## config.mk

```make
export PLATFORM = asap7
export DESIGN_NAME = mac_accum_4bit
export DESIGN_NICKNAME = d
export VERILOG_FILES = /design/src/rtl/mac_accum_4bit_pkg.sv /design/src/rtl/mac_accum_4bit_mult.sv /design/src/rtl/mac_accum_4bit.sv
export SDC_FILE = /design/constraint.sdc
export NUM_CORES = 1
export LEC_CHECK = 0
export BUFFER_PORTS_ARGS = -buffer_cell BUFx2_ASAP7_75t_R
export CELL_PAD_IN_SITES_DETAIL_PLACEMENT = 0
export CELL_PAD_IN_SITES_GLOBAL_PLACEMENT = 1
export CORE_MARGIN = 1
export CORE_UTILIZATION = 46
export CORNER = WC
export DETAILED_ROUTE_END_ITERATION = 10
export PLACE_DENSITY_LB_ADDON = 0.3
export SYNTH_ARGS = -nofsm -noshare
export SYNTH_HDL_FRONTEND = slang
export SYNTH_SLANG_ARGS = --single-unit
```

## constraint.sdc

```tcl
# times in ps, capacitances in fF
create_clock -name clk -period 1030 [get_ports clk]
set_input_delay 206 -clock clk [delete_from_list [all_inputs] [get_ports clk]]
set_output_delay 206 -clock clk [all_outputs]
set_load 2 [all_outputs]
```

## src/rtl/mac_accum_4bit_pkg.sv

```systemverilog
// Shared definitions for the 4-bit multiply-accumulate block:
// the FSM state encoding, the product width and the default accumulator width.
package mac_accum_4bit_pkg;

    localparam int PROD_W    = 8;
    localparam int ACC_W_DEF = 12;

    typedef enum logic [1:0] {
        IDLE  = 2'd0,
        ACCUM = 2'd1,
        HOLD  = 2'd2
    } state_t;

endpackage

```

## src/rtl/mac_accum_4bit_mult.sv

```systemverilog
// 4x4 unsigned array multiplier: one AND row per multiplier bit,
// each row shifted into place and summed down the array.
module top_a1_q2_array_multi_4bit (
    input  logic [3:0] a_i,
    input  logic [3:0] b_i,
    output logic [7:0] p_o
);

    logic [3:0] pp [4];

    // Partial-product rows and their shifted ripple summation.
    always_comb begin
        p_o = 8'd0;
        for (int j = 0; j < 4; j++) begin
            pp[j] = a_i & {4{b_i[j]}};
            p_o   = p_o + ({4'd0, pp[j]} << j);
        end
    end

endmodule

```

## src/rtl/mac_accum_4bit.sv

```systemverilog
// Multiply-accumulate of N_TERMS unsigned 4x4 products.
// Stage 1 captures the operand pair, stage 2 adds the product into acc.
// The result is held in HOLD until downstream consumes it.
module mac_accum_4bit
    import mac_accum_4bit_pkg::*;
#(
    parameter int N_TERMS = 4,
    parameter int ACC_W   = ACC_W_DEF
) (
    input  logic             clk,
    input  logic             rst,
    input  logic             clr,
    input  logic             in_valid,
    output logic             in_ready,
    input  logic [3:0]       A,
    input  logic [3:0]       B,
    output logic             out_valid,
    input  logic             out_ready,
    output logic [ACC_W-1:0] Acc_out,
    output logic             busy
);

    localparam logic [4:0] N_LAST = 5'(N_TERMS);

    state_t             state_q, state_d;
    logic [4:0]         cnt_q, cnt_d;
    logic [ACC_W-1:0]   acc_q, acc_d;
    logic [3:0]         a_q, a_d;
    logic [3:0]         b_q, b_d;
    logic               v1_q, v1_d;
    logic               ov_q, ov_d;
    logic [PROD_W-1:0]  prod;
    logic               xfer;

    top_a1_q2_array_multi_4bit u_mult (
        .a_i (a_q),
        .b_i (b_q),
        .p_o (prod)
    );

    // Handshake: ready in IDLE or while ACCUM still has pairs to take; clr
    // blocks acceptance, and reset forces the idle-looking outputs at once.
    always_comb begin
        in_ready = rst | (~clr & ((state_q == IDLE) |
                                  ((state_q == ACCUM) & (cnt_q < N_LAST))));
        xfer      = in_valid & in_ready & ~rst;
        out_valid = ov_q & ~rst;
        busy      = (state_q == ACCUM) & ~rst;
        Acc_out   = acc_q;
    end

    // Next-state: operand capture, accumulation, FSM sequencing and clr abort.
    always_comb begin
        state_d = state_q;
        cnt_d   = cnt_q;
        acc_d   = acc_q;
        a_d     = a_q;
        b_d     = b_q;
        v1_d    = xfer;
        ov_d    = ov_q;

        if (xfer) begin
            a_d   = A;
            b_d   = B;
            cnt_d = cnt_q + 5'd1;
        end

        if (v1_q) begin
            acc_d = acc_q + ACC_W'(prod);
        end

        case (state_q)
            IDLE: begin
                if (xfer) begin
                    state_d = ACCUM;
                end
            end
            ACCUM: begin
                // All pairs accepted and the last one is being added now.
                if (v1_q && (cnt_q == N_LAST)) begin
                    state_d = HOLD;
                end
            end
            HOLD: begin
                // One cycle after entering HOLD the result is presented;
                // it is cleared only on the consuming edge.
                if (!ov_q) begin
                    ov_d = 1'b1;
                end else if (out_ready) begin
                    state_d = IDLE;
                    acc_d   = '0;
                    cnt_d   = 5'd0;
                    ov_d    = 1'b0;
                end
            end
            default: begin
                state_d = IDLE;
            end
        endcase

        if (clr) begin
            state_d = IDLE;
            acc_d   = '0;
            cnt_d   = 5'd0;
            v1_d    = 1'b0;
            ov_d    = 1'b0;
        end
    end

    // State registers with synchronous active-high reset.
    always_ff @(posedge clk) begin
        if (rst) begin
            state_q <= IDLE;
            cnt_q   <= 5'd0;
            acc_q   <= '0;
            a_q     <= 4'd0;
            b_q     <= 4'd0;
            v1_q    <= 1'b0;
            ov_q    <= 1'b0;
        end else begin
            state_q <= state_d;
            cnt_q   <= cnt_d;
            acc_q   <= acc_d;
            a_q     <= a_d;
            b_q     <= b_d;
            v1_q    <= v1_d;
            ov_q    <= ov_d;
        end
    end

endmodule

```

## asap7_excerpts/config.mk

```make
# Some lines of asap7/config.mk
# A value set with ?= is a default, which the design's own settings replace.
export DONT_USE_CELLS          = *x1p*_ASAP7* *xp*_ASAP7*
export DONT_USE_CELLS          += SDF* ICG*
export PLACE_DENSITY ?= 0.60
export MIN_ROUTING_LAYER       ?= M2
export MIN_CLK_ROUTING_LAYER   ?= M4
export MAX_ROUTING_LAYER       ?= M7
```

## asap7_excerpts/tech.lef

```lef
# Some lines of asap7/lef/asap7_tech_1x_201209.lef
LAYER M1
  TYPE ROUTING ;
  DIRECTION VERTICAL ;
  PITCH 0.036 ;
  WIDTH 0.018 ;
END M1
LAYER M2
  TYPE ROUTING ;
  DIRECTION HORIZONTAL ;
  WIDTH 0.018 ;
  PITCH 0.045 0.036 ;
END M2
LAYER M3
  TYPE ROUTING ;
  DIRECTION VERTICAL ;
  PITCH 0.036 ;
  WIDTH 0.018 ;
END M3
LAYER M4
  TYPE ROUTING ;
  DIRECTION HORIZONTAL ;
  PITCH 0.048 ;
  WIDTH 0.024 ;
END M4
LAYER M5
  TYPE ROUTING ;
  DIRECTION VERTICAL ;
  PITCH 0.048 ;
  WIDTH 0.024 ;
END M5
LAYER M6
  TYPE ROUTING ;
  DIRECTION HORIZONTAL ;
  PITCH 0.064 ;
  WIDTH 0.032 ;
END M6
LAYER M7
  TYPE ROUTING ;
  DIRECTION VERTICAL ;
  PITCH 0.064 ;
  WIDTH 0.032 ;
  TYPE ROUTING ;
  DIRECTION VERTICAL ;
END M7
# Some lines of asap7/lef/asap7sc7p5t_28_R_1x_220121a.lef
SITE asap7sc7p5t
  CLASS CORE ;
  SIZE 0.054 BY 0.270 ;
END asap7sc7p5t
```

## asap7_excerpts/setRC.tcl

```tcl
# Some lines of asap7/setRC.tcl
# kohm/um and fF/um, for estimates until the routed wires are extracted.
set_layer_rc -layer M2 -resistance 4.62311E-02 -capacitance 1.84542E-01
set_layer_rc -layer M3 -resistance 3.63251E-02 -capacitance 1.53955E-01
set_layer_rc -layer M4 -resistance 2.03083E-02 -capacitance 1.89434E-01
set_layer_rc -layer M5 -resistance 1.93005E-02 -capacitance 1.71593E-01
set_layer_rc -layer M6 -resistance 1.18619E-02 -capacitance 1.76146E-01
set_layer_rc -layer M7 -resistance 1.25311E-02 -capacitance 1.47030E-01
set_wire_rc -signal -resistance 3.23151E-02 -capacitance 1.73323E-01
set_wire_rc -clock -resistance 5.13971E-02 -capacitance 1.44549E-01
```

## asap7_excerpts/cells.lib

```liberty
/* Excerpt of the cell library that the flow read, with its values unchanged. Cells: for some kinds
   of gate, the type with the most instances after synthesis of run 1. Some cells of the worst setup
   path after layout of run 1 are included. Delay tables are given for some arcs of that path, cut
   to the rows and columns near its slews and loads. Of an arc's conditions, only those that set its
   delay on the path are kept. The other tables are samples, cut to their first index points. Units
   and nominal conditions, the same in each file, are given once. Other cells, attributes and tables
   are omitted. */
/* asap7/lib/NLDM/asap7sc7p5t_AO_RVT_SS_nldm_211120.lib.gz */
library (asap7sc7p5t_AO_RVT_SS_nldm_211120) {
  delay_model : table_lookup;
  capacitive_load_unit (1,ff);
  leakage_power_unit : "1pW";
  time_unit : "1ps";
  voltage_unit : "1V";
  nom_temperature : 100;
  nom_voltage : 0.63;
  operating_conditions (PVT_0P63V_100C) {
    process : 1;
    temperature : 100;
    voltage : 0.63;
  }
  lu_table_template (delay_template_7x7_x1) {
    variable_1 : input_net_transition;
    variable_2 : total_output_net_capacitance;
  }
  cell (AOI21x1_ASAP7_75t_R) {
    area : 0.11664;
    pin (Y) {
      direction : output;
      function : "(!A1 * !B) + (!A2 * !B)";
      timing () {
        related_pin : "A2";
        timing_sense : negative_unate;
        timing_type : combinational;
        cell_rise (delay_template_7x7_x1) {
          index_1 ("20, 40, 80");
          index_2 ("0.36, 0.72");
          values ( \
            "16.424, 18.8221", \
            "19.9613, 22.8421", \
            "24.6821, 28.2825" \
          );
        }
      }
    }
    pin (A1) {
      direction : input;
      capacitance : 1.02945;
    }
    pin (A2) {
      direction : input;
      capacitance : 0.885352;
    }
    pin (B) {
      direction : input;
      capacitance : 1.06635;
    }
  }
}
/* asap7/lib/NLDM/asap7sc7p5t_INVBUF_RVT_SS_nldm_220122.lib.gz */
library (asap7sc7p5t_INVBUF_RVT_SS_nldm_211120) {
  lu_table_template (delay_template_7x7_x1) {
    variable_1 : input_net_transition;
    variable_2 : total_output_net_capacitance;
  }
  cell (INVx1_ASAP7_75t_R) {
    area : 0.04374;
    leakage_power () {
      value : 707.158;
    }
    pin (Y) {
      direction : output;
      function : "!A";
      timing () {
        related_pin : "A";
        timing_sense : negative_unate;
        timing_type : combinational;
        cell_fall (delay_template_7x7_x1) {
          index_1 ("40, 80, 160");
          index_2 ("1.44, 2.88, 5.76");
          values ( \
            "23.5335, 31.9242, 45.8725", \
            "32.2549, 44.0278, 61.344", \
            "43.8698, 60.0924, 84.6722" \
          );
        }
      }
    }
    pin (A) {
      direction : input;
      capacitance : 0.578766;
    }
  }
}
/* asap7/lib/NLDM/asap7sc7p5t_OA_RVT_SS_nldm_211120.lib.gz */
library (asap7sc7p5t_OA_RVT_SS_nldm_211120) {
  power_lut_template (power_template_7x7_x1) {
    variable_1 : input_transition_time;
    variable_2 : total_output_net_capacitance;
  }
  cell (OA21x2_ASAP7_75t_R) {
    area : 0.10206;
    leakage_power () {
      value : 2495.68;
    }
    pin (Y) {
      direction : output;
      function : "(A1 * B) + (A2 * B)";
      internal_power () {
        related_pin : "B";
        when : "(!A1 * A2)";
        rise_power (power_template_7x7_x1) {
          index_1 ("5, 10, 20");
          index_2 ("1.44, 2.88");
          values ( \
            "0.137654, 0.143701", \
            "0.135728, 0.141562", \
            "0.132475, 0.137758" \
          );
        }
      }
    }
    pin (A1) {
      direction : input;
      capacitance : 0.513005;
    }
    pin (A2) {
      direction : input;
      capacitance : 0.542924;
    }
    pin (B) {
      direction : input;
      capacitance : 0.531608;
    }
  }
}
/* asap7/lib/NLDM/asap7sc7p5t_SEQ_RVT_SS_nldm_220123.lib */
library (asap7sc7p5t_SEQ_RVT_SS_nldm_220123) {
  power_lut_template (passive_power_template_7x1) {
    variable_1 : input_transition_time;
  }
  cell (DFFHQNx1_ASAP7_75t_R) {
    area : 0.2916;
    leakage_power () {
      value : 3148.24;
    }
    pin (QN) {
      direction : output;
      function : "IQN";
    }
    pin (CLK) {
      direction : input;
      capacitance : 0.446638;
      internal_power () {
        when : "(!D * !QN)";
        fall_power (passive_power_template_7x1) {
          index_1 ("5, 10, 20");
          values ( \
            "0.451302, 0.449199, 0.445102" \
          );
        }
      }
    }
    pin (D) {
      direction : input;
      capacitance : 0.524726;
    }
    ff (IQN,IQNN) {
      clocked_on : "CLK";
      next_state : "!D";
    }
  }
}
/* asap7/lib/NLDM/asap7sc7p5t_SIMPLE_RVT_SS_nldm_211120.lib.gz */
library (asap7sc7p5t_SIMPLE_RVT_SS_nldm_211120) {
  lu_table_template (delay_template_7x7_x1) {
    variable_1 : input_net_transition;
    variable_2 : total_output_net_capacitance;
  }
  cell (FAx1_ASAP7_75t_R) {
    area : 0.20412;
    pin (CON) {
      direction : output;
      function : "(!A * !B) + (!A * !CI) + (!B * !CI)";
    }
    pin (SN) {
      direction : output;
      function : "(A * B * !CI) + (A * !B * CI) + (!A * B * CI) + (!A * !B * !CI)";
      timing () {
        related_pin : "B";
        timing_sense : non_unate;
        timing_type : combinational;
        cell_fall (delay_template_7x7_x1) {
          index_1 ("40, 80");
          index_2 ("1.44, 2.88");
          values ( \
            "88.9363, 132.965", \
            "101.412, 144.826" \
          );
        }
      }
    }
    pin (A) {
      direction : input;
      capacitance : 1.68142;
    }
    pin (B) {
      direction : input;
      capacitance : 1.83977;
    }
    pin (CI) {
      direction : input;
      capacitance : 1.3961;
    }
  }
  cell (NOR2x1_ASAP7_75t_R) {
    area : 0.08748;
    pin (Y) {
      direction : output;
      function : "(!A * !B)";
      timing () {
        related_pin : "A";
        timing_sense : negative_unate;
        timing_type : combinational;
        cell_fall (delay_template_7x7_x1) {
          index_1 ("10, 20, 40, 80");
          index_2 ("0.72, 1.44, 2.88");
          values ( \
            "13.7228, 17.4208, 24.5666", \
            "17.4058, 21.118, 28.2535", \
            "23.6587, 28.3449, 35.9602", \
            "32.5823, 38.8807, 49.1963" \
          );
        }
      }
    }
    pin (A) {
      direction : input;
      capacitance : 0.940205;
    }
    pin (B) {
      direction : input;
      capacitance : 0.955654;
    }
  }
  cell (OR2x2_ASAP7_75t_R) {
    area : 0.08748;
    leakage_power () {
      value : 1874.86;
    }
    pin (Y) {
      direction : output;
      function : "(A) + (B)";
    }
    pin (A) {
      direction : input;
      capacitance : 0.473034;
    }
    pin (B) {
      direction : input;
      capacitance : 0.486821;
    }
  }
  cell (XNOR2x2_ASAP7_75t_R) {
    area : 0.16038;
    pin (Y) {
      direction : output;
      function : "(A * B) + (!A * !B)";
      timing () {
        related_pin : "B";
        timing_sense : negative_unate;
        timing_type : combinational;
        when : "!A";
        cell_fall (delay_template_7x7_x1) {
          index_1 ("40, 80");
          index_2 ("1.44, 2.88");
          values ( \
            "61.3654, 66.9726", \
            "69.093, 74.6678" \
          );
        }
      }
    }
    pin (A) {
      direction : input;
      capacitance : 0.902191;
    }
    pin (B) {
      direction : input;
      capacitance : 0.858791;
    }
  }
}
```

# [After elaboration in Yosys (flattened, before gate mapping)]
# Index checks and enable logic that the tools add are counted.
# W data, S select, Z words.
[totals] regBits=29 input_bits=13 elab_cells=53
[classes] addsub=5 order_cmp=1 eq_ne=7 n_mux=15 n_bitwise=14 n_reduce_logical=4
[ops] cell="$mux W12" n=4
[ops] cell="$mux W5" n=4
[ops] cell="$and A4 B4 Y4" n=4
[ops] cell="$add A12 B8 Y12" n=1
[ops] cell="$add A8 B6 Y8" n=1
[ops] cell="$add A8 B7 Y8" n=1
[ops] cell="$mux W2" n=4
[ops] cell="$add A4 B5 Y6" n=1
[ops] cell="$and A1 B1 Y1" n=6
[ops] cell="$ne A2 B2 Y1 const B" n=3
[ops] cell="$pmux W2 S3" n=1
[ops] cell="$add A5 B1 Y5 const B" n=1
[ops] cell="$eq A5 B3 Y1 const B" n=1
[ops] cell="$lt A5 B3 Y1 const B" n=1
[ops] cell="$reduce_and A4 Y1" n=1
[ops] cell="$eq A2 B1 Y1 const B" n=1
[ops] cell="$eq A2 B2 Y1 const B" n=1
[ops] cell="$logic_not A2 Y1" n=1
[ops] cell="$mux W1" n=2
[ops] cell="$ne A2 B1 Y1 const B" n=1
[ops] cell="$not A1 Y1" n=2
[ops] cell="$or A1 B1 Y1" n=2
[ops] cell="$reduce_or A2 Y1" n=1
[ops] cell="$logic_and A1 B1 Y1" n=1

# [Depth between registers and ports, before layout]
# Gate-level depths: netlist of run 1.
[logic_depth] ltp_word=11 mapped_depth=18 ltp_nobuf=15

# [Cells and area by module]
# A second synthesis of run 1 with hierarchy kept.
[hier_totals] cells_unflattened=289 hier_area_um2=34.671
[modules_own_cells] module="mac_accum_4bit" instances=1 cells_each=219 area_per_inst_um2=27.192 seq_area_each_um2=8.456
[modules_own_cells] module="top_a1_q2_array_multi_4bit" instances=1 cells_each=70 area_per_inst_um2=7.480 seq_area_each_um2=0.000

# [Least setup slack after synthesis of run 1]
# No wires, ideal clock.
[synth_timing] path_type="reg2reg" start="register b_q[2]" end="register acc_q[10] (netlist: Acc_out[10])" setup_ps=26.9 arrival_time_ps=849.8 required_time_ps=1003.1 setup_slack_ps=153.4 path_stages_with_launch=17 path_buffers=1 synth_period_minus_slack_ps=876.6 cell_sequence="DFFHQNx1 OR2x2 XNOR2x2 XOR2x2 FAx1 XNOR2x2 XNOR2x2 FAx1 FAx1 INVx1 FAx1 INVx1 MAJx2 MAJx2 OAI21x1 OA211x2 BUFx6f"
[synth_via] elab_chain_len=8
[synth_rtl] item="from (decl)" line_no="mac_accum_4bit.sv:29" rtl="logic [3:0] b_q, b_d;"
[synth_rtl] item="from (signal assigned)" line_no="mac_accum_4bit.sv:117" rtl="b_q <= 4'd0;"
[synth_rtl] item="from (signal assigned)" line_no="mac_accum_4bit.sv:125" rtl="b_q <= b_d;"
[synth_rtl] item="$and A4 B4 Y4 *" line_no="mac_accum_4bit_mult.sv:15" rtl="pp[j] = a_i & {4{b_i[j]}};"
[synth_rtl] item="$add A8 B6 Y8 *" line_no="mac_accum_4bit_mult.sv:16" rtl="p_o = p_o + ({4'd0, pp[j]} << j);"
[synth_rtl] item="$add A8 B7 Y8 *" line_no="mac_accum_4bit_mult.sv:16"
[synth_rtl] item="$add A12 B8 Y12 *" line_no="mac_accum_4bit.sv:69" rtl="acc_d = acc_q + ACC_W'(prod);"
[synth_rtl] item="$mux W12 *" line_no="mac_accum_4bit.sv:68" rtl="if (v1_q) begin"
[synth_rtl] item="$mux W12" line_no="mac_accum_4bit.sv:89" rtl="end else if (out_ready) begin"
[synth_rtl] item="$mux W12" line_no="mac_accum_4bit.sv:87" rtl="if (!ov_q) begin"
[synth_rtl] item="$mux W12 *" line_no="mac_accum_4bit.sv:72" rtl="case (state_q)"
[synth_rtl] item="to (signal assigned)" line_no="mac_accum_4bit.sv:115" rtl="acc_q <= '0;"
[synth_rtl] item="to (signal assigned)" line_no="mac_accum_4bit.sv:123" rtl="acc_q <= acc_d;"
[synth_rtl] item="to (decl)" line_no="mac_accum_4bit.sv:27" rtl="logic [ACC_W-1:0] acc_q, acc_d;"
# Every way passes the cells marked *; elsewhere a longest branch is shown, timed or not.
# A chain may end at the register's enable or synchronous reset.

# [Worst setup path in the final report of run 1]
[layout_timing] start="register a_q[2]" end="register acc_q[11] (netlist: Acc_out[11])"
[layout_via] elab_chain_len=9
[layout_rtl] item="from (decl)" line_no="mac_accum_4bit.sv:28" rtl="logic [3:0] a_q, a_d;"
[layout_rtl] item="from (signal assigned)" line_no="mac_accum_4bit.sv:116" rtl="a_q <= 4'd0;"
[layout_rtl] item="from (signal assigned)" line_no="mac_accum_4bit.sv:124" rtl="a_q <= a_d;"
[layout_rtl] item="$and A4 B4 Y4" line_no="mac_accum_4bit_mult.sv:15"
[layout_rtl] item="$add A4 B5 Y6" line_no="mac_accum_4bit_mult.sv:16"
[layout_rtl] item="$add A8 B6 Y8" line_no="mac_accum_4bit_mult.sv:16"
[layout_rtl] item="$add A8 B7 Y8 *" line_no="mac_accum_4bit_mult.sv:16"
[layout_rtl] item="$add A12 B8 Y12 *" line_no="mac_accum_4bit.sv:69"
[layout_rtl] item="$mux W12 *" line_no="mac_accum_4bit.sv:68"
[layout_rtl] item="$mux W12" line_no="mac_accum_4bit.sv:89"
[layout_rtl] item="$mux W12" line_no="mac_accum_4bit.sv:87"
[layout_rtl] item="$mux W12 *" line_no="mac_accum_4bit.sv:72"
# Marked as above.

# [Cells and area after synthesis of run 1, for the excerpt's cell types]
[synth_cells_by_type] cell_type="INVx1" n=31 total_area_um2=1.356
[synth_cells_by_type] cell_type="DFFHQNx1" n=29 total_area_um2=8.456
[synth_cells_by_type] cell_type="OA21x2" n=15 total_area_um2=1.531
[synth_cells_by_type] cell_type="OR2x2" n=15 total_area_um2=1.312
[synth_cells_by_type] cell_type="NOR2x1" n=13 total_area_um2=1.137
[synth_cells_by_type] cell_type="XNOR2x2" n=10 total_area_um2=1.604
[synth_cells_by_type] cell_type="FAx1" n=8 total_area_um2=1.633
[synth_cells_by_type] cell_type="AOI21x1" n=2 total_area_um2=0.233
[synth_cells_by_type] cell_type="types not in the excerpt (20)" n=108 total_area_um2=11.358
[synth_cells_by_type] cell_type="total" n=231 total_area_um2=28.621

# [Worst setup path after layout of run 1, arc by arc]
# With extracted wires. A load is pins plus wire; the timer also models wire resistance, so a delay can differ from the table's value at that load.
[layout_launch] path_type="reg2reg" launch_clock_arrival_ps=74.2
[layout_arcs] cell_type="DFFHQNx1" pins="CLK -> QN" edge_in_out="rise -> fall" input_wire_delay_ps=0.0 in_slew_ps=46.8 fanout=9 load_fF=7.60 cell_delay_ps=133.2 out_arrival_ps=207.4
[layout_arcs] cell_type="NOR2x1" pins="B -> Y" edge_in_out="fall -> rise" input_wire_delay_ps=0.4 in_slew_ps=102.3 fanout=3 load_fF=2.58 cell_delay_ps=47.9 out_arrival_ps=255.7
[layout_arcs] cell_type="XNOR2x2" pins="B -> Y" edge_in_out="rise -> fall" input_wire_delay_ps=0.2 in_slew_ps=64.2 fanout=1 load_fF=0.99 cell_delay_ps=64.3 out_arrival_ps=320.2
[layout_arcs] cell_type="XOR2x2" pins="B -> Y" edge_in_out="fall -> rise" input_wire_delay_ps=0.0 in_slew_ps=16.7 fanout=6 load_fF=5.63 cell_delay_ps=67.7 out_arrival_ps=388.0
[layout_arcs] cell_type="FAx1" pins="B -> SN" edge_in_out="rise -> fall" input_wire_delay_ps=0.4 in_slew_ps=49.5 fanout=2 load_fF=1.66 cell_delay_ps=98.4 out_arrival_ps=486.7
[layout_arcs] cell_type="INVx1" pins="A -> Y" edge_in_out="fall -> rise" input_wire_delay_ps=0.1 in_slew_ps=84.8 fanout=1 load_fF=0.93 cell_delay_ps=30.0 out_arrival_ps=516.8
[layout_arcs] cell_type="NOR2x1" pins="A -> Y" edge_in_out="rise -> fall" input_wire_delay_ps=0.0 in_slew_ps=36.0 fanout=1 load_fF=1.44 cell_delay_ps=26.8 out_arrival_ps=543.7
[layout_arcs] cell_type="FAx1" pins="CI -> CON" edge_in_out="fall -> rise" input_wire_delay_ps=0.1 in_slew_ps=26.5 fanout=2 load_fF=2.20 cell_delay_ps=53.2 out_arrival_ps=597.0
[layout_arcs] cell_type="FAx1" pins="CI -> CON" edge_in_out="rise -> fall" input_wire_delay_ps=0.2 in_slew_ps=93.1 fanout=1 load_fF=0.88 cell_delay_ps=46.1 out_arrival_ps=643.3
[layout_arcs] cell_type="FAx1" pins="CON -> SN" edge_in_out="fall -> rise" input_wire_delay_ps=0.0 in_slew_ps=52.3 fanout=1 load_fF=0.70 cell_delay_ps=30.2 out_arrival_ps=673.5
[layout_arcs] cell_type="INVx1" pins="A -> Y" edge_in_out="rise -> fall" input_wire_delay_ps=0.1 in_slew_ps=62.2 fanout=2 load_fF=3.08 cell_delay_ps=39.6 out_arrival_ps=713.2
[layout_arcs] cell_type="FAx1" pins="B -> CON" edge_in_out="fall -> rise" input_wire_delay_ps=0.2 in_slew_ps=44.9 fanout=1 load_fF=0.69 cell_delay_ps=42.2 out_arrival_ps=755.6
[layout_arcs] cell_type="INVx1" pins="A -> Y" edge_in_out="rise -> fall" input_wire_delay_ps=0.0 in_slew_ps=64.4 fanout=2 load_fF=2.20 cell_delay_ps=34.3 out_arrival_ps=789.9
[layout_arcs] cell_type="MAJx2" pins="B -> Y" edge_in_out="fall -> fall" input_wire_delay_ps=0.2 in_slew_ps=38.0 fanout=1 load_fF=1.10 cell_delay_ps=51.5 out_arrival_ps=841.6
[layout_arcs] cell_type="MAJx2" pins="B -> Y" edge_in_out="fall -> fall" input_wire_delay_ps=0.1 in_slew_ps=18.3 fanout=8 load_fF=6.30 cell_delay_ps=62.4 out_arrival_ps=904.2
[layout_arcs] cell_type="OR3x1" pins="B -> Y" edge_in_out="fall -> fall" input_wire_delay_ps=1.0 in_slew_ps=45.0 fanout=1 load_fF=1.03 cell_delay_ps=53.2 out_arrival_ps=958.4
[layout_arcs] cell_type="AOI21x1" pins="A2 -> Y" edge_in_out="fall -> rise" input_wire_delay_ps=0.1 in_slew_ps=22.1 fanout=1 load_fF=0.70 cell_delay_ps=19.1 out_arrival_ps=977.6
[layout_capture] arrival_time_ps=977.7 required_time_ps=1085.9 setup_slack_ps=108.2

==> impl_metrics.csv, run 1 <==
group,metric,value,unit
global_route,grt_pass1_wl,684,um
critical_path,critical-path-max-stage-delay,133,ps
critical_path,crit_fanout,9,
global_route,grt_max_degree,18,
detailed_routing,wl,412,um
synthesis,yosys_warnings,1,
floorplan,die-height,9.89,um
sta,min_period,922,ps
job,drv_cap,0,
detailed_routing,drc,0,
floorplan,rows,28,
cells_and_area,area_delta_synth_final,9.27,%
sta,final-setup-viol-count,0,
critical_path,cpMaxStageDelayCell,"DFFHQNx1",
clock_tree,cts_tree,"built",
run_status,status,"completed",
sta,fmax,1.08,GHz
min_path,hold_class,"flip-flop to flip-flop",
synthesis,synth-seq-area-share,29.5,%
sta,holdWs,87.1,ps
pwr,ir_drop,0.000563,V
detailed_routing,drt-m2-wl,179,um
detailed_routing,vias,1812,
clock_tree,clkSinkCount,29,
floorplan,core,59.2,sq um
critical_path,worst-path-stages,15,
sta,rsz0062_at_grt,"no",
clock_tree,cts-htree-levels,2,
critical_path,startpoint_type,"flip-flop",
cells_and_area,register_area,8.46,sq um
floorplan,io_pins,28,
clock_tree,cts_resized,0,
sta,worstMarginPinSlew,205,ps
cells_and_area,fillers,349,
cells_and_area,final_cell_mix,"32 x BUFx2, 31 x INVx1, 29 x DFFHQNx1",
critical_path,path_cells,"NOR2x1, XNOR2x2, XOR2x2, FAx1, INVx1, NOR2x1, FAx1, FAx1, INVx1, FAx1, INVx1, MAJx2, MAJx2, OR3x1, AOI21x1",
clock_tree,cts_hold_buf,0,
global_route,grt_use_m4,2.73,%
critical_path,critPathTopFamily,"adder cells",
clock_tree,cts_inserted_buffers,5,
placement,gp_congestion,0.526,
clock_tree,root_buffer,"BUFx2",
global_route,top_usage_layer,"M2",
critical_path,timing.critical_path.mode_cell,"FAx1",
detailed_routing,vias_per_cell,5.96,
critical_path,crit_required,1086,ps
sta,slew_viol_final,0,
critical_path,reg2reg_depth,15,
floorplan,initial_utilization,48.4,%
detailed_routing,dr.pass1.iters,3,
synthesis,syn_inst,231,
detailed_routing,m3_length,185,um
detailed_routing,wl_per_cell,1.36,um
clock_tree,cts_setup_buffers,0,
placement,hpwl,328,um
synthesis,avgSynthCellArea,0.124,sq um
floorplan,dieArea,97.8,sq um
synthesis,synth_seq_cells,29,
min_path,hold_path_depth,1,
sta,period_share,89.5,%
pwr,power_density,1790,nW/um^2
pwr,leakage,418,nW
clock_tree,clk_latency,77,ps
cells_and_area,fin_cells,304,
placement,dpl.cell_count,296,
global_route,use_m2,11.9,%
sta,fin_skew,8.28,ps
placement,io_buffers,27,
synthesis,synth_area,28.6,sq um
detailed_routing,ant_nets,0,
cells_and_area,fin_nets,268,
critical_path,endpoint_kind,"flip-flop",
detailed_routing,drtIter0Drc,44,
critical_path,crit_arrival,978,ps
sta,final_hold_viol_count,0,
detailed_routing,wl_m4,32,um
cells_and_area,antennaDiodeCount,0,
global_route,grt_use_m3,9.62,%
cells_and_area,multi_input_area,17.0,sq um
sta,fin_setup_tns,0,ps
critical_path,crit_type,"flip-flop to flip-flop",
synthesis,synth_fp_nets,252,
sta,maxSlewHeadroom,36.0,%
critical_path,critPathBufInv,3,
cells_and_area,final_common_cell,"BUFx2",
floorplan,dieWidth,9.89,um
cells_and_area,drive_gt1_share,42.7,%
global_route,grt_overflow,0,
global_route,track_usage,5.36,%
global_route,grt_pass1_vias,1680,
clock_tree,path_clk_slew,50,ps
synthesis,yosysUniqueCellTypes,28,
clock_tree,clock_tree.buffer_depth,2,
==> synth_stat cells (all sizes together) <==
library cell	number	area, sq um
FA	8	1.63
BUF	18	1.74
NOR2	13	1.14
AO221	2	0.321
AOI211	1	0.175
OA221	1	0.233
XNOR2	11	1.78
AND2	9	0.787
AO22	1	0.131
AND3	11	0.962
OA211	8	0.933
DFFHQN	29	8.46
OR4	1	0.102
OR3	13	1.14
OAI21	14	1.63
OR2	15	1.31
INV	32	1.41
MAJ	7	0.919
OA21	15	1.53
NAND2	8	0.700
XOR2	4	0.656
AO21	8	0.700
AOI21	2	0.233
==> path summary, 6_finish.rpt <==
kind	from	to	slack (ps)
min reg2reg	ov_q	ov_q	87
max	a_q[2]	Acc_out[11]	108
max reg2reg	a_q[2]	Acc_out[11]	108
min	ov_q	ov_q	87
==> metrics by stage <==
| step | area [sq um] | worst slack [ps] | util [%] | power, mW |
|---|---|---|---|---|
| after floorplan | 28.6 | 153 | - | 0.0372 |
| after global placement | 30.5 | 131 | 51.5 | 0.0380 |
| after detailed placement | 30.5 | 112 | 51.5 | 0.0380 |
| after CTS | 31.3 | 108 | 52.8 | 0.0564 |
| after global routing | 31.3 | 70.1 | 52.8 | 0.0577 |
| final | 31.3 | 108 | 52.8 | 0.0559 |
==> where the power goes <==
part	switching, mW	internal (mW)
Combinational	0.00370	0.00418
Sequential	0.00153	0.0270
Clock	0.0101	0.00894
==> routing by layer <==
metal  vias up  part of all wire [%]
M1         757                     -
M2         976                    43
M3          59                    45
M4          20                   7.8
M5           0                   3.4
M6           0                     0
M7           -                     0
==> kinds of logic (layout without fill, tap and decap cells) <==
kind of cell	Yosys count	count (layout)	synth area share, %
xor+xnor	15	15	8.51
flops	29	29	29.5
buf+inv	50	67	11.0
simple gates	70	70	21.4
fa+ha+maj	15	15	8.91
compound gates	52	52	20.6
==> flip-flops by register name (all words and copies together) (netlist names) <==
| signal | flops |
|---|---|
| cnt_q | 5 |
| Acc_out | 12 |
| state_q | 2 |
| b_q | 4 |
| ov_q | 1 |
| a_q | 4 |
| v1_q | 1 |
==> layout make-up <==
type,count,share of cell area [%]
well taps,56,5.22
clock inverters,1,0.326
clock buffers,7,2.19
flip-flops and latches,29,27.0
repair buffers,27,6.29
inverters,32,4.52
multi-input cells,152,54.4
Power figures use the tool's default switching activity.
==> run 2, diff against run 1 <==
--- a/config.mk
+++ b/config.mk
@@ -13,6 +13,7 @@
 export CORNER = WC
 export DETAILED_ROUTE_END_ITERATION = 10
 export PLACE_DENSITY_LB_ADDON = 0.3
+export REMOVE_ABC_BUFFERS = 1
 export SYNTH_ARGS = -nofsm -noshare
 export SYNTH_HDL_FRONTEND = slang
 export SYNTH_SLANG_ARGS = --single-unit
==> run 2 against run 1 <==
Fmax fell by 0.14%; power fell by 6.0%; global-route usage rose by 0.25 points; highest routed layer unchanged; sequential share of layout area rose by 0.14 points; die area did not move; utilization fell by 0.27 points; count of clock-buffer cells in the layout did not move.
==> impl_metrics.csv, run 2 (same netlist as run 1, synthesis figures left out) <==
group,metric,value,unit
detailed_routing,wl_m4,29,um
sta,period_share,89.6,%
critical_path,crit_arrival,976,ps
cells_and_area,final_common_cell,"BUFx2",
clock_tree,cts_inserted_buffers,5,
global_route,grt_max_degree,18,
critical_path,crit_fanout,9,
cells_and_area,design_area,31.1,sq um
detailed_routing,drt-m2-wl,178,um
cells_and_area,largest_reg_flops,12,
detailed_routing,m3_length,188,um
cells_and_area,fillers,333,
detailed_routing,vias_per_cell,5.98,
cells_and_area,fin_nets,268,
global_route,grt_overflow,0,
placement,gp_congestion,0.523,
sta,final-setup-viol-count,0,
floorplan,initial_utilization,48.4,%
job,drv_cap,0,
clock_tree,cts_resized,0,
pwr,power,0.0525,mW
sta,worstMarginPinSlew,208,ps
critical_path,crit_type,"flip-flop to flip-flop",
clock_tree,clock_tree.buffer_depth,2,
min_path,hold_class,"flip-flop to flip-flop",
sta,final_hold_viol_count,0,
sta,min_period,923,ps
sta,slew_viol_final,0,
clock_tree,root_buffer,"BUFx2",
clock_tree,clk_latency,75,ps
floorplan,core,59.2,sq um
global_route,track_usage,5.61,%
detailed_routing,ant_nets,0,
critical_path,timing.critical_path.mode_cell,"FAx1",
pwr,power_density,1690,nW/um^2
critical_path,endpoint_kind,"flip-flop",
critical_path,critical-path-max-stage-delay,132,ps
floorplan,dieWidth,9.89,um
critical_path,cpMaxStageDelayCell,"DFFHQNx1",
placement,io_buffers,27,
floorplan,io_pins,28,
placement,place_ws,110,ps
detailed_routing,dr.pass1.iters,2,
min_path,hold_path_depth,1,
sta,fin_skew,7.54,ps
sta,maxSlewHeadroom,34.9,%
placement,hpwl,327,um
cells_and_area,final_cell_mix,"33 x BUFx2, 31 x INVx1, 29 x DFFHQNx1",
run_status,status,"completed",
clock_tree,clkSinkCount,29,
critical_path,startpoint_type,"flip-flop",
critical_path,reg2reg_depth,15,
detailed_routing,vias,1818,
sta,rsz0062_at_grt,"no",
global_route,grt_pass1_vias,1744,
cells_and_area,antennaDiodeCount,0,
detailed_routing,wl,412,um
floorplan,dieArea,97.8,sq um
pwr,leakage,414,nW
clock_tree,path_clk_slew,47,ps
clock_tree,cts_tree,"built",
sta,fin_setup_tns,0,ps
floorplan,rows,28,
detailed_routing,drtIter0Drc,36,
cells_and_area,area_delta_synth_final,8.71,%
critical_path,crit_required,1083,ps
clock_tree,cts_setup_buffers,0,
placement,post_dp_cell_area,30.5,sq um
sta,timing.final.ws_setup,107,ps
pwr,ir_drop,0.000440,V
detailed_routing,wl_per_cell,1.36,um
floorplan,die-height,9.89,um
clock_tree,cts_hold_buf,0,
detailed_routing,drc,0,
global_route,grt_pass1_wl,727,um
sta,fmax,1.08,GHz
cells_and_area,drive_gt1_share,42.7,%
critical_path,path_cells,"NOR2x1, XNOR2x2, XOR2x2, FAx1, INVx1, NOR2x1, FAx1, FAx1, INVx1, FAx1, INVx1, MAJx2, MAJx2, OR3x1, AOI21x1",
clock_tree,cts-htree-levels,2,
run 2: area by class of cell:
class,instances,area [sq um],area share (%)
multi-input combinational,152,17.0,54.7
sequential,29,8.46,27.2
timing repair buffer,27,1.97,6.33
tap,56,1.63,5.25
inverter,32,1.41,4.55
clock buffer,7,0.554,1.78
clock inverter,1,0.0729,0.234
run 2: final timing paths:
path / from / endpoint / slack, ps
worst min-delay path: ov_q / ov_q / 89
worst max-delay path: a_q[2] / Acc_out[11] / 107
worst max register to register: a_q[2] / Acc_out[11] / 107
worst min register to register: ov_q / ov_q / 89
run 2: routing by layer:
metal	GRT usage, %	share of wire (%)
M4	2.23	7.0
M6	0	0
M7	0	0
M3	9.91	46
M2	13.2	43
M5	2.24	3.6
run 2: critical path: cells and delay by family, from the launching register on:
kind / cells / cell delay, ps
buf+inv: 3 / 104
simple gates: 3 / 126
fa+ha+maj: 6 / 388
xor+xnor: 2 / 132
flops: 1 / 132
compound gates: 1 / 18
run 2: metrics by stage:
| step | util (%) | std cells | hold slack, ps |
|---|---|---|---|
| 3_5_place_dp | 51.5 | 296 | 88.9 |
| 2_1_floorplan | - | 213 | 84.2 |
| 3_3_place_gp | 51.5 | 296 | 87.1 |
| 4_1_cts | 52.6 | 304 | 89.0 |
| 5_1_grt | 52.6 | 304 | 94.0 |
| 6_report | 52.6 | 304 | 88.8 |
run 2: where the power goes:
group	leakage (nW)	switching (mW)	internal, mW
logic	329	0.00370	0.00418
registers	75.7	0.00151	0.0270
clock network	8.60	0.00940	0.00629
==> run 3, diff against run 2 <==
--- a/config.mk
+++ b/config.mk
@@ -5,13 +5,13 @@
 export SDC_FILE = /design/constraint.sdc
 export NUM_CORES = 1
 export LEC_CHECK = 0
-export BUFFER_PORTS_ARGS = -buffer_cell BUFx2_ASAP7_75t_R
 export CELL_PAD_IN_SITES_DETAIL_PLACEMENT = 0
 export CELL_PAD_IN_SITES_GLOBAL_PLACEMENT = 1
 export CORE_MARGIN = 1
-export CORE_UTILIZATION = 46
+export CORE_UTILIZATION = 48
 export CORNER = WC
 export DETAILED_ROUTE_END_ITERATION = 10
+export DONT_BUFFER_PORTS = 1
 export PLACE_DENSITY_LB_ADDON = 0.3
 export REMOVE_ABC_BUFFERS = 1
 export SYNTH_ARGS = -nofsm -noshare
==> constraint.sdc (replaced) <==
# times in ps, capacitances in fF
create_clock -name clk -period 1030 [get_ports clk]
set_input_delay 51.5 -clock clk [delete_from_list [all_inputs] [get_ports clk]]
set_output_delay 51.5 -clock clk [all_outputs]
set_load 2 [all_outputs]
==> run 3 against run 2 <==
Clock power barely moved; utilization hardly changed; global-route usage up 0.054 points; cell count is 3.0% lower; die area down 3.3%.
==> impl_metrics.csv, run 3 (same netlist as run 1, synthesis figures left out) <==
group,metric,value,unit
clock_tree,cts_resized,0,
sta,maxSlewHeadroom,33.8,%
pwr,comb_power_share,15.8,%
cells_and_area,fin_util,52.5,%
min_path,hp-start,"B[0]",
sta,final_hold_viol_count,0,
critical_path,endpoint_kind,"flip-flop",
placement,hpwl,325,um
job,drv_cap,0,
cells_and_area,final_cell_mix,"31 x INVx1, 29 x DFFHQNx1, 24 x BUFx2",
global_route,grt_pass1_vias,1698,
pwr,power_switching,0.0147,mW
min_path,hold_class,"primary input to flip-flop",
critical_path,crit_required,1083,ps
cells_and_area,final_common_cell,"INVx1",
global_route,track_usage,5.67,%
detailed_routing,drtIter0Drc,30,
global_route,grt_overflow,0,
critical_path,crit_fanout,9,
critical_path,rr_startpoint,"a_q[2]",
clock_tree,cts_inserted_buffers,5,
clock_tree,clock_tree.buffer_depth,2,
floorplan,dieWidth,9.72,um
floorplan,dieArea,94.5,sq um
detailed_routing,vias_per_cell,6.24,
pwr,leakage,392,nW
detailed_routing,wl_per_cell,1.45,um
cells_and_area,drive_gt1_share,40.6,%
critical_path,crit_arrival,977,ps
critical_path,startpoint_type,"flip-flop",
pwr,p_clk_share,29.9,%
detailed_routing,drt-m2-wl,189,um
placement,io_buffers,0,
critical_path,cp-startpoint,"a_q[2]",
detailed_routing,vias,1841,
floorplan,initial_utilization,49.4,%
sta,fin_setup_tns,0,ps
cells_and_area,area_delta_synth_final,6.42,%
placement,place_ws,110,ps
sta,min_period,924,ps
sta,fin_skew,6.93,ps
sta,timing.final.ws_setup,106,ps
pwr,ir_drop,0.000424,V
clock_tree,cts_setup_buffers,0,
clock_tree,cts_tree,"built",
global_route,grt_max_degree,18,
cells_and_area,fin_nets,259,
pwr,power_density,1730,nW/um^2
placement,gp_congestion,0.532,
floorplan,core,58.0,sq um
detailed_routing,drc,0,
clock_tree,clk_latency,74,ps
pwr,swShare,27.8,%
sta,period_share,89.7,%
clock_tree,root_buffer,"BUFx2",
sta,slew_viol_final,0,
detailed_routing,ant_nets,0,
pwr,p_seq_share,54.3,%
clock_tree,path_clk_slew,46,ps
sta,final-setup-viol-count,0,
clock_tree,clkSinkCount,29,
run_status,status,"completed",
pwr,internal_power,0.0377,mW
detailed_routing,dr.pass1.iters,3,
floorplan,die-height,9.72,um
cells_and_area,largest_reg_flops,12,
cells_and_area,antennaDiodeCount,0,
detailed_routing,wl,429,um
sta,rsz0062_at_grt,"no",
floorplan,io_pins,28,
global_route,grt_pass1_wl,714,um
detailed_routing,m3_length,188,um
sta,fmax,1.08,GHz
sta,worstMarginPinSlew,212,ps
critical_path,crit_type,"flip-flop to flip-flop",
floorplan,rows,28,
clock_tree,cts-htree-levels,2,
detailed_routing,wl_m4,31,um
==> run 3: timing repair <==
item                                   CTS  global route
hold buffers                            17             1
setup endpoints to repair                0             0
endpoints found under the hold margin   10             1
==> run 3: path summary, 6_finish.rpt <==
| check | end | slack (ps) | cells past startpoint |
|---|---|---|---|
| setup / recovery | Acc_out[11] | 106 | 15 |
| setup reg to reg | Acc_out[11] | 106 | 15 |
| hold / removal | b_q[0] | 7 | 2 |
| hold reg to reg | ov_q | 89 | 1 |
==> run 3: metal layers <==
metal	up-vias	track usage, %	share of wire, %
M6	0	0	0
M1	738	-	-
M5	0	2.29	4.4
M4	19	2.66	7.2
M7	-	0	0
M2	1021	13.1	44
M3	63	9.81	44
==> run 3: worst max-delay path: stages, from the launching register on <==
cell      delay [ps]
DFFHQNx1         133
NOR2x1            47
XNOR2x2           64
XOR2x2            68
FAx1              97
INVx1             30
NOR2x1            27
FAx1              53
FAx1              79
INVx1             41
FAx1              42
INVx1             34
MAJx2             51
MAJx2             63
OR3x1             54
AOI21x1           19
==> run 3: through the flow <==
stage / total power, mW / hold WS (ps) / cells / cell area (sq um)
after floorplan: 0.0363 / 68.3 / 213 / 26.9
after global placement: 0.0370 / 68.7 / 269 / 28.5
after detailed placement: 0.0370 / 68.9 / 269 / 28.5
after CTS: 0.0530 / 1.88 / 294 / 30.4
after global routing: 0.0544 / 1.14 / 295 / 30.5
final: 0.0528 / 7.24 / 295 / 30.5
==> run 3: power by group through the flow <==
stage | sequential (mW) | combinational [mW] | clock, mW
floorplan | 0.0295 | 0.00676 | 0
finish | 0.0286 | 0.00832 | 0.0158
detailed placement | 0.0298 | 0.00726 | 0
global route | 0.0288 | 0.00871 | 0.0170
CTS | 0.0287 | 0.00828 | 0.0161
global placement | 0.0298 | 0.00723 | 0
==> run 3: final cells by class <==
class                           count  area (sq um)
Clock buffer                        7         0.554
Clock inverter                      1        0.0729
Fill cell                         321          27.5
Inverter                           32          1.41
Multi-Input combinational cell    152          17.0
Sequential cell                    29          8.46
Tap cell                           56          1.63
Timing Repair Buffer               18          1.31
